**config.mk**
```make
export PLATFORM = asap7
export DESIGN_NAME = phys_reg_release_arbiter
export DESIGN_NICKNAME = d
export VERILOG_FILES = /design/src/rtl/phys_reg_release_arbiter.sv
export SDC_FILE = /design/constraint.sdc
export NUM_CORES = 1
export LEC_CHECK = 0
export BUFFER_PORTS_ARGS = -buffer_cell BUFx2_ASAP7_75t_R
export CAP_MARGIN = 10
export CORE_MARGIN = 1.5
export CORE_UTILIZATION = 50
export CORNER = TC
export CTS_CLUSTER_SIZE = 10
export DETAILED_ROUTE_END_ITERATION = 12
export HOLD_SLACK_MARGIN = 5.0
export PLACE_DENSITY = 0.7
export SETUP_SLACK_MARGIN = 2.0
export SLEW_MARGIN = 10
export SYNTH_ARGS = -nofsm -noshare
export SYNTH_HDL_FRONTEND = slang
export SYNTH_SLANG_ARGS = --single-unit
```
**constraint.sdc**
```tcl
# times in ps, capacitances in fF
create_clock -name i_clock -period 612 [get_ports i_clock]
set_input_delay 122.4 -clock i_clock [delete_from_list [all_inputs] [get_ports i_clock]]
set_output_delay 122.4 -clock i_clock [all_outputs]
set_load 1 [all_outputs]
```
**src/rtl/phys_reg_release_arbiter.sv**
```systemverilog
// phys_reg_release_arbiter
//   Merges physical-register releases from the commit path (source 0) and the
//   squash path (source 1) into the free list's single release port. Each
//   source has a small FIFO with a valid/ready handshake. A round-robin pick
//   feeds one registered output stage, and that stage holds its release while
//   i_list_full is high.
//
// Ports
//   i_clock, i_reset                  clock, synchronous active-high reset
//   i_commit_free_valid/_reg          commit source offer
//   o_commit_free_ready               commit FIFO has room (registered count)
//   i_squash_free_valid/_reg          squash source offer
//   o_squash_free_ready               squash FIFO has room (registered count)
//   o_reg_freed, o_freed_reg_num      release toward the free list
//   i_list_full                       free list cannot take a release this cycle
//   o_idle                            both FIFOs and the output stage are empty
//
// Configuration macro
//   REG_RELEASE_ZERO_FILTER_EN : when defined, register 0 (hard-mapped x0)
//   completes its handshake but is dropped instead of being queued.

module phys_reg_release_fifo #(
   parameter int W     = 7,
   parameter int DEPTH = 4,
   parameter int PTR_W = $clog2(DEPTH),
   parameter int CNT_W = PTR_W + 1
) (
   input  logic             i_clock,
   input  logic             i_reset,
   input  logic             i_push,
   input  logic [W-1:0]     i_data,
   input  logic             i_pop,
   output logic [W-1:0]     o_head,
   output logic [CNT_W-1:0] o_count,
   output logic             o_ready
);
   logic [DEPTH-1:0][W-1:0] r_mem;
   logic [PTR_W-1:0]        r_wr_ptr;
   logic [PTR_W-1:0]        r_rd_ptr;
   logic [CNT_W-1:0]        r_count;

   // Storage carries no reset; only the bookkeeping decides what is valid.
   always_ff @(posedge i_clock) begin
      if (i_push) r_mem[r_wr_ptr] <= i_data;
   end

   always_ff @(posedge i_clock) begin
      if (i_reset) begin
         r_wr_ptr <= '0;
         r_rd_ptr <= '0;
         r_count  <= '0;
      end else begin
         if (i_push) r_wr_ptr <= r_wr_ptr + PTR_W'(1);
         if (i_pop)  r_rd_ptr <= r_rd_ptr + PTR_W'(1);
         case ({i_push, i_pop})
            2'b10:   r_count <= r_count + CNT_W'(1);
            2'b01:   r_count <= r_count - CNT_W'(1);
            default: r_count <= r_count;
         endcase
      end
   end

   assign o_head  = r_mem[r_rd_ptr];
   assign o_count = r_count;
   // Registered count only: a pop on this edge does not open the FIFO early.
   assign o_ready = (r_count < CNT_W'(DEPTH));
endmodule

module phys_reg_release_arbiter #(
   parameter int REG_FILE_ADDR_WIDTH = 7,
   parameter int QUEUE_DEPTH         = 4
) (
   input  logic                           i_clock,
   input  logic                           i_reset,
   input  logic                           i_commit_free_valid,
   input  logic [REG_FILE_ADDR_WIDTH-1:0] i_commit_free_reg,
   output logic                           o_commit_free_ready,
   input  logic                           i_squash_free_valid,
   input  logic [REG_FILE_ADDR_WIDTH-1:0] i_squash_free_reg,
   output logic                           o_squash_free_ready,
   output logic                           o_reg_freed,
   output logic [REG_FILE_ADDR_WIDTH-1:0] o_freed_reg_num,
   input  logic                           i_list_full,
   output logic                           o_idle
);
   localparam int W     = REG_FILE_ADDR_WIDTH;
   localparam int CNT_W = $clog2(QUEUE_DEPTH) + 1;

   // Index 0 = commit, 1 = squash.
   logic [1:0]            w_valid, w_ready, w_keep, w_push, w_pop, w_nempty;
   logic [1:0][W-1:0]     w_din, w_head;
   logic [1:0][CNT_W-1:0] w_count;
   logic                  w_consume, w_load, w_sel;

   logic                  r_reg_freed;
   logic [W-1:0]          r_freed_reg_num;
   logic                  r_rr_ptr;

   assign w_valid = {i_squash_free_valid, i_commit_free_valid};
   assign w_din   = {i_squash_free_reg,   i_commit_free_reg};

`ifdef REG_RELEASE_ZERO_FILTER_EN
   // x0 is never allocated, so its release is swallowed after the handshake.
   assign w_keep = {|i_squash_free_reg, |i_commit_free_reg};
`else
   assign w_keep = 2'b11;
`endif

   genvar gi;
   generate
      for (gi = 0; gi < 2; gi++) begin : g_src
         assign w_push[gi]   = w_valid[gi] & w_ready[gi] & w_keep[gi];
         assign w_nempty[gi] = (w_count[gi] != '0);
         phys_reg_release_fifo #(.W(W), .DEPTH(QUEUE_DEPTH)) u_fifo (
            .i_clock (i_clock),
            .i_reset (i_reset),
            .i_push  (w_push[gi]),
            .i_data  (w_din[gi]),
            .i_pop   (w_pop[gi]),
            .o_head  (w_head[gi]),
            .o_count (w_count[gi]),
            .o_ready (w_ready[gi])
         );
      end
   endgenerate

   assign w_consume = r_reg_freed & ~i_list_full;
   assign w_load    = (~r_reg_freed | w_consume) & (|w_nempty);

   // Contention goes to rr_ptr; otherwise whichever FIFO holds data.
   always_comb begin
      w_sel = w_nempty[1];
      if (&w_nempty) w_sel = r_rr_ptr;
   end

   assign w_pop = {w_load & w_sel, w_load & ~w_sel};

   always_ff @(posedge i_clock) begin
      if (i_reset) begin
         r_reg_freed     <= 1'b0;
         r_freed_reg_num <= '0;
         r_rr_ptr        <= 1'b0;
      end else if (w_load) begin
         r_reg_freed     <= 1'b1;
         r_freed_reg_num <= w_head[w_sel];
         r_rr_ptr        <= ~w_sel;
      end else if (w_consume) begin
         // Number is left as-is; only the valid drops.
         r_reg_freed     <= 1'b0;
      end
   end

   assign o_commit_free_ready = w_ready[0];
   assign o_squash_free_ready = w_ready[1];
   assign o_reg_freed         = r_reg_freed;
   assign o_freed_reg_num     = r_freed_reg_num;
   assign o_idle              = (w_count[0] == '0) && (w_count[1] == '0) && !r_reg_freed;
endmodule

```
==> metrics.yaml, run 1 <==
worst_ep_required_time_ps: 490
grt_pass1_wl_um: 1400
grt_pass1_vias: 2961
synth_comb_area_leader: "simple AND/OR/NAND/NOR gates"
fin_area_sq_um: 56.5
synth_fa_ha_area_share_pct: 0
antenna_cells: 0
area_delta_synth_final_pct: 7.84
post-route-period-util_pct: 59.9
drc: 0
crit_path_max_fanout: 10
numCtsBuffers: 9
outcome: "completed"
clk_pin_slew_ps: 38
first_iter_violations: 62
dieHeight_um: 13.2
worst_hold_path_type: "register to register"
mostFrequentLayoutCells: "DFFHQNx1 (79), INVx1 (47), NOR2x1 (47), NAND2x1 (47), AO21x1 (45)"
fill_cells: 543
finalHoldViolCount: 0
cts_resized: 0
drt_first_pass_iters: 4
drive_gt1_share_pct: 26.8
clkSinkCount: 79
syn_area_per_cell_sq_um: 0.128
coreArea_sq_um: 102
yosys.area_share.simple_pct: 24.0
setup_tns_ps: 0
slew_headroom_pct: 18.9
die_x_um: 13.2
wl_per_cell_um: 1.70
start_util_pct: 51.4
finClkSkew_ps: 6.01
tightestPinTransition_ps: 259
syn_area_sq_um: 52.4
htreeDepth: 3
synth_nets: 428
grt.total_usage_pct: 6.07
cts_root_buf: "BUFx2"
grt_overflow: 0
leakage_nw: 44.3
wl_um: 864
worst_hold_slack_ps: 63.4
postCtsSetupRepairBufs: 0
vdd_ir_drop_max_mv: 3.97
row_count: 37
synth_compound_area_share_pct: 22.3
synthCells: 409
ys_types: 25
dp_cells: 491
critPathKind: "register to primary output"
ys_seq_area_share_pct: 43.9
nets: 447
cts_tree: "done"
fin_cells: 507
grt_max_degree: 32
die-area_sq_um: 175
antenna_left: 0
numPortBuffers: 29
holdBufCountCts: 0
maxSlewViolCount: 0
fmax_ghz: 2.73
dpl_cell_area_sq_um: 55.0
finalCriticalPeriod_ps: 366
crit_arrival_ps: 244
ios: 30
cap_viol_max_count: 0
rsz0062_at_grt: "no"
place.gp.congestion: 0.501
final_common_cell: "DFFHQNx1"
dp_hpwl_um: 599
cp-end-kind: "primary output"
insertion_delay_ps: 65
synth_warnings: 1
synth-xor-area-share_pct: 2.45
finalSetupViolCount: 0
powerDensity_nw_per_um2: 11900
ys_ff_latch: 79
crit_path_start_kind: "register"
via_per_inst: 6.68
dr_total_vias: 3389
cts_buffer_depth: 2
state kept, by name, indices dropped and copies added, names as in the netlist:
register	count
g_src.u_fifo.r_mem	56
o_freed_reg_num	7
g_src.u_fifo.o_count	6
g_src.u_fifo.r_rd_ptr	4
g_src.u_fifo.r_wr_ptr	4
o_reg_freed	1
r_rr_ptr	1
power breakdown:
part	total (mW)	switching, mW	internal [mW]
Sequential	0.318	0.0600	0.258
Clock	0.0909	0.0515	0.0394
Combinational	0.264	0.111	0.153
Total	0.672	0.222	0.450
logic make-up (layout without fill, tap and decap cells):
| family | count (synthesis) | after routing |
|---|---|---|
| AO/OA/AOI/OAI | 113 | 113 |
| XOR/XNOR | 8 | 8 |
| buffers and inverters | 69 | 93 |
| flip-flops | 79 | 79 |
| AND/OR/NAND/NOR | 140 | 140 |
through the flow:
stage	utilization [%]	power, mW	setup WS, ps
4_1_cts	55.5	0.674	244
5_1_grt	55.5	0.697	234
3_5_place_dp	53.9	0.589	297
3_3_place_gp	53.9	0.585	301
2_1_floorplan	-	0.558	339
6_report	55.5	0.672	246
worst paths after layout:
check / end / depth (start not counted) / from / slack (ps)
worst min-delay path: o_freed_reg_num[3] / 2 / o_freed_reg_num[3] / 63
worst min register to register: o_freed_reg_num[3] / 2 / o_freed_reg_num[3] / 63
worst max-delay path: o_idle / 3 / g_src[0].u_fifo.o_count[2] / 246
worst max register to register: o_freed_reg_num[5] / 4 / g_src[1].u_fifo.r_rd_ptr[0] / 316
Yosys cell counts:
cell / n / area share [%]
INVx1: 47 / 3.9
OA211x2: 28 / 6.2
AND3x4: 1 / 0.39
AND3x1: 9 / 1.5
NAND3x1: 2 / 0.61
OR3x1: 20 / 3.3
AO32x1: 7 / 1.6
DFFHQNx1: 79 / 44
AO221x1: 2 / 0.56
AND2x2: 9 / 1.5
BUFx3: 8 / 1.3
OAI21x1: 3 / 0.67
NAND2x1: 47 / 7.8
AND4x1: 4 / 0.78
OA21x2: 23 / 4.5
XNOR2x2: 7 / 2.1
BUFx2: 12 / 1.7
INVx2: 1 / 0.11
NOR2x1: 47 / 7.8
AOI21x1: 4 / 0.89
AND4x2: 1 / 0.22
BUFx6f: 1 / 0.28
AO21x1: 45 / 7.5
AOI221x1: 1 / 0.39
XOR2x2: 1 / 0.31
worst max-delay path: stages, from the launching register on:
cell      delay [ps]
DFFHQNx1          92
AND3x4            41
AND3x1            25
BUFx2             19
area by class of cell:
cell class | count | area [sq um] | share of cell area [%]
Tap cell | 74 | 2.16 | 3.82
Clock buffer | 15 | 1.49 | 2.63
Clock inverter | 1 | 0.0729 | 0.129
Multi-Input combinational cell | 261 | 25.6 | 45.2
Timing Repair Buffer | 29 | 2.11 | 3.74
Sequential cell | 79 | 23.0 | 40.7
Inverter | 48 | 2.11 | 3.74
routing by layer:
layer / GRT usage, % / part of all wire [%] / wire, um
M2: 14.9 / 46 / 394
M3: 10.6 / 44 / 378
M4: 1.83 / 7.1 / 61
M5: 2.68 / 3.4 / 29
M6: 0 / 0 / 0
M7: 0 / 0 / 0
Power figures use the tool's default switching activity.
==> run 2: changes to the inputs <==
Settings changed: ABC_AREA set to 1, PLACE_DENSITY 0.7 to 0.72.
Clock period 612 ps to 320 ps, I/O delays scaled along.
==> metrics.yaml, run 2 <==
syn_area_sq_um: 58.1
antenna_left: 0
fill_cells: 600
dp_hpwl_um: 676
start_util_pct: 51.4
wl_um: 919
clkSinkCount: 79
finalSetupViolCount: 0
ys_ff_latch: 79
rsz0062_at_grt: "no"
maxSlewViolCount: 0
powerDensity_nw_per_um2: 22900
htreeDepth: 3
crit_path_max_fanout: 5
postCtsSetupRepairBufs: 0
pre_cts_ws_ps: 42.3
worst_hold_slack_ps: 23.7
setup_ws_ps: 15.9
dr_total_vias: 3553
ios: 30
via_per_inst: 6.31
crit_path_start: "g_src[0].u_fifo.o_count[2]"
holdBufCountCts: 0
grt_pass1_wl_um: 1550
finClkSkew_ps: 4.37
timing.rr.start: "g_src[1].u_fifo.o_count[2]"
grt_overflow: 0
ys_types: 28
row_count: 39
first_iter_violations: 78
vdd_ir_drop_max_mv: 9.33
grt.total_usage_pct: 6.23
top_register: "g_src.u_fifo.r_mem"
crit_arrival_ps: 240
totalPowerFinal_mw: 1.45
synthCells: 453
drc: 0
hp-start: "i_squash_free_reg[3]"
leakage_nw: 49.4
cts_resized: 0
cts_root_buf: "BUFx4"
coreArea_sq_um: 113
tightestPinTransition_ps: 138
cts_tree: "done"
wl_per_cell_um: 1.63
cp-end-kind: "primary output"
die_x_um: 13.8
post-route-period-util_pct: 95.0
nets: 499
synth_warnings: 1
synth_flop_cell: "DFFHQNx1"
fmax_ghz: 3.29
numPortBuffers: 29
worst_ep_required_time_ps: 256
antenna_cells: 0
drive_gt1_share_pct: 24.7
dpl_cell_area_sq_um: 61.4
dp_cells: 547
slew_headroom_pct: 56.8
cts_buffer_depth: 2
synth_commonest_cells: "DFFHQNx1 (79), NAND2x1 (79), INVx1 (47)"
drt_first_pass_iters: 3
dieHeight_um: 13.8
async_flop_share_pct: 0
crit_path_start_kind: "register"
setup_tns_ps: 0
critPathKind: "register to primary output"
finalCriticalPeriod_ps: 304
die-area_sq_um: 190
ys_top_cells_by_area: "DFFHQNx1 (40%), NAND2x1 (12%), OA21x2 (7.5%)"
numCtsBuffers: 9
fin_area_sq_um: 63.2
ys_seq_area_share_pct: 39.6
outcome: "completed"
clk_pin_slew_ps: 24
fin_cells: 563
place.gp.congestion: 0.517
yosys.area.top_type: "DFFHQNx1"
largest_reg_flops: 56
grt_max_degree: 26
grt_pass1_vias: 3355
syn_area_per_cell_sq_um: 0.128
finalHoldViolCount: 0
synth_nets: 472
area_delta_synth_final_pct: 8.80
mostFrequentLayoutCells: "NAND2x1 (79), DFFHQNx1 (79), INVx1 (47), OA21x2 (43), NOR2x1 (42)"
worst_hold_path_type: "primary input to register"
cap_viol_max_count: 0
yosysTopAreaCellShare_pct: 39.6
finalCoreUtilization_pct: 55.9
insertion_delay_ps: 65
run 2: kinds of logic after synthesis:
group / synth area share, %
AO/OA/AOI/OAI: 26.9
XOR/XNOR: 0.301
buffers and inverters: 7.27
flip-flops: 39.6
AND/OR/NAND/NOR: 25.9
run 2: worst max-delay path: stages, from the launching register on:
cell and delay [ps]:
DFFHQNx1 73, INVx1 30, NOR2x1 26, AND3x1 27, BUFx2 19
run 2: worst paths after layout:
path                                                   end  slack, ps  cells after the start
worst max-delay path                                o_idle         16                      4
worst min-delay path              g_src[1].u_fifo.r_mem[3]         24                      2
worst max register to register  g_src[0].u_fifo.o_count[1]         48                      6
worst min register to register   g_src[0].u_fifo.r_mem[17]         65                      2
run 2: per-layer routing:
metal  wire, um  up-vias  share of wire (%)  global-route usage (%)
M7            0        -                  0                       0
M6            0        0                  0                       0
M5           29        0                3.2                    2.55
M4           64       23                7.0                    2.17
M3          399      122                 43                    10.9
M2          426     1887                 46                    15.1
M1            -     1521                  -                       -
run 2: cell type report:
| cell class | instances | area (sq um) | area share [%] |
|---|---|---|---|
| Tap cell | 78 | 2.27 | 3.60 |
| Clock inverter | 1 | 0.0729 | 0.115 |
| Sequential cell | 79 | 23.0 | 36.4 |
| Multi-Input combinational cell | 302 | 30.9 | 48.8 |
| Clock buffer | 15 | 1.79 | 2.84 |
| Inverter | 52 | 2.42 | 3.83 |
| Timing Repair Buffer | 36 | 2.78 | 4.40 |
run 2: report_power, final:
group	leakage [nW]	internal (mW)	switching (mW)
clock network	2.34	0.103	0.0974
logic	29.2	0.294	0.404
registers	17.9	0.474	0.0784
total	49.4	0.870	0.580
==> run 3: changes to the inputs <==
Settings changed: CORE_UTILIZATION 50 to 55, PLACE_DENSITY 0.72 to 0.78.
==> metrics.yaml, run 3 (synthesized netlist as in run 2, its figures left out) <==
outcome: "completed"
crit_path_start: "g_src[1].u_fifo.o_count[1]"
setup_tns_ps: 0
powerDensity_nw_per_um2: 22800
wl_um: 938
tightestPinTransition_ps: 137
final_common_cell: "NAND2x1"
maxSlewViolCount: 0
cts_root_buf: "BUFx2"
start_util_pct: 56.7
worstHoldEndpoint: "g_src[0].u_fifo.r_mem[6]"
crit_arrival_ps: 241
holdPathStages: 2
timing.rr.start: "g_src[1].u_fifo.o_count[1]"
r2r_end: "g_src[0].u_fifo.r_rd_ptr[1]"
grt.total_usage_pct: 6.72
grt_pass1_wl_um: 1570
slew_headroom_pct: 57.1
clkSinkCount: 79
crit_path_start_kind: "register"
hp-start: "i_commit_free_reg[6]"
cts_tree: "done"
numCtsBuffers: 9
clk_pin_slew_ps: 44
ios: 30
post-route-period-util_pct: 95.2
dpl_cell_area_sq_um: 61.2
finalHoldViolCount: 0
dieHeight_um: 13.3
fin_area_sq_um: 64.3
area_delta_synth_final_pct: 10.7
finalSetupViolCount: 0
grt_overflow: 0
cp-end-kind: "primary output"
row_count: 37
drive_gt1_share_pct: 26.9
place.gp.congestion: 0.521
worst_hold_path_type: "primary input to register"
crit_path_max_fanout: 5
wl_per_cell_um: 1.65
leakage_nw: 50.5
critPathKind: "register to primary output"
vdd_ir_drop_max_mv: 10.9
first_iter_violations: 39
drc: 0
cap_viol_max_count: 0
reg2regPathDepth: 5
cts_buffer_depth: 2
worst_ep_required_time_ps: 256
antenna_left: 0
die-area_sq_um: 176
numPortBuffers: 29
dr_total_vias: 3713
largest_reg_flops: 56
finClkSkew_ps: 6.38
htreeDepth: 3
nets: 509
rsz0062_at_grt: "no"
fmax_ghz: 3.28
die_x_um: 13.3
dp_hpwl_um: 679
insertion_delay_ps: 70
grt_pass1_vias: 3491
antenna_cells: 0
finalCriticalPeriod_ps: 305
rrSetupSlack_ps: 43
top_register: "g_src.u_fifo.r_mem"
mostFrequentLayoutCells: "NAND2x1 (79), DFFHQNx1 (76), INVx1 (47), OA21x2 (43), BUFx2 (43)"
grt_max_degree: 25
coreArea_sq_um: 102
drt_first_pass_iters: 2
via_per_inst: 6.53
[run 3: cell types whose count changed in the layout (fill, tap and decap cells not counted), sizes merged]
| cell | delta |
|---|---|
| BUF | +6 |
| CKINVDC | +2 |
| INV | +2 |
[run 3: power by group]
| group | internal (mW) | switching, mW | leakage (nW) | total (mW) |
|---|---|---|---|---|
| Sequential | 0.473 | 0.0783 | 18.1 | 0.552 |
| Clock | 0.0826 | 0.116 | 2.28 | 0.198 |
| Combinational | 0.308 | 0.411 | 30.2 | 0.719 |
| Total | 0.864 | 0.605 | 50.5 | 1.47 |
[run 3: area by class of cell]
cell class / instances / area [sq um]
fillers: 554 / 38.2
clock buffers: 11 / 1.30
repair buffers: 46 / 3.59
flip-flops and latches: 79 / 23.1
well taps: 74 / 2.16
inverters: 52 / 2.42
clock inverters: 5 / 0.933
multi-input cells: 302 / 30.9
[run 3: routing by layer]
metal | vias up | part of all wire (%) | track usage [%] | routed length [um]
M7 | - | 0 | 0 | 0
M2 | 1999 | 43 | 15.3 | 407
M5 | 0 | 2.3 | 1.98 | 22
M6 | 0 | 0 | 0 | 0
M1 | 1541 | - | - | -
M3 | 152 | 46 | 12.6 | 431
M4 | 21 | 8.1 | 3.08 | 76
[run 3: worst max-delay path, cell delays in order (launching register included)]
cell	delay, ps
DFFHQNx1	83
AND3x2	42
AND3x1	26
BUFx2	19
[run 3: worst max path at each step]
stage | to | cells after the start | slack, ps
floorplan | g_src[0].u_fifo.o_count[1] | 6 | 61
finish | o_idle | 3 | 15
global placement | g_src[0].u_fifo.r_mem[19] | 6 | 45
CTS | o_idle | 4 | 2
global route | o_idle | 3 | 2
detailed placement | g_src[0].u_fifo.r_mem[23] | 6 | 43
[run 3: through the flow]
step	std cells	utilization (%)	worst slack [ps]	hold slack, ps	total power [mW]
final	569	62.8	15.2	13.0	1.47
after global routing	569	62.8	2.16	5.32	1.53
after CTS	559	61.9	2.30	8.68	1.46
after detailed placement	542	59.7	42.9	64.5	1.27
after global placement	542	59.7	45.1	64.8	1.26
after floorplan	453	-	60.7	63.0	1.19
[run 3: what timing repair did]
| action | CTS | global route |
|---|---|---|
| setup endpoints to repair | 1 | 1 |
| pin swaps | 0 | 1 |
| hold endpoints to repair | 0 | 9 |
| hold buffers | 0 | 5 |
| setup buffers | 1 | 5 |
| gates resized for setup | 0 | 3 |
| cloned | 0 | 0 |
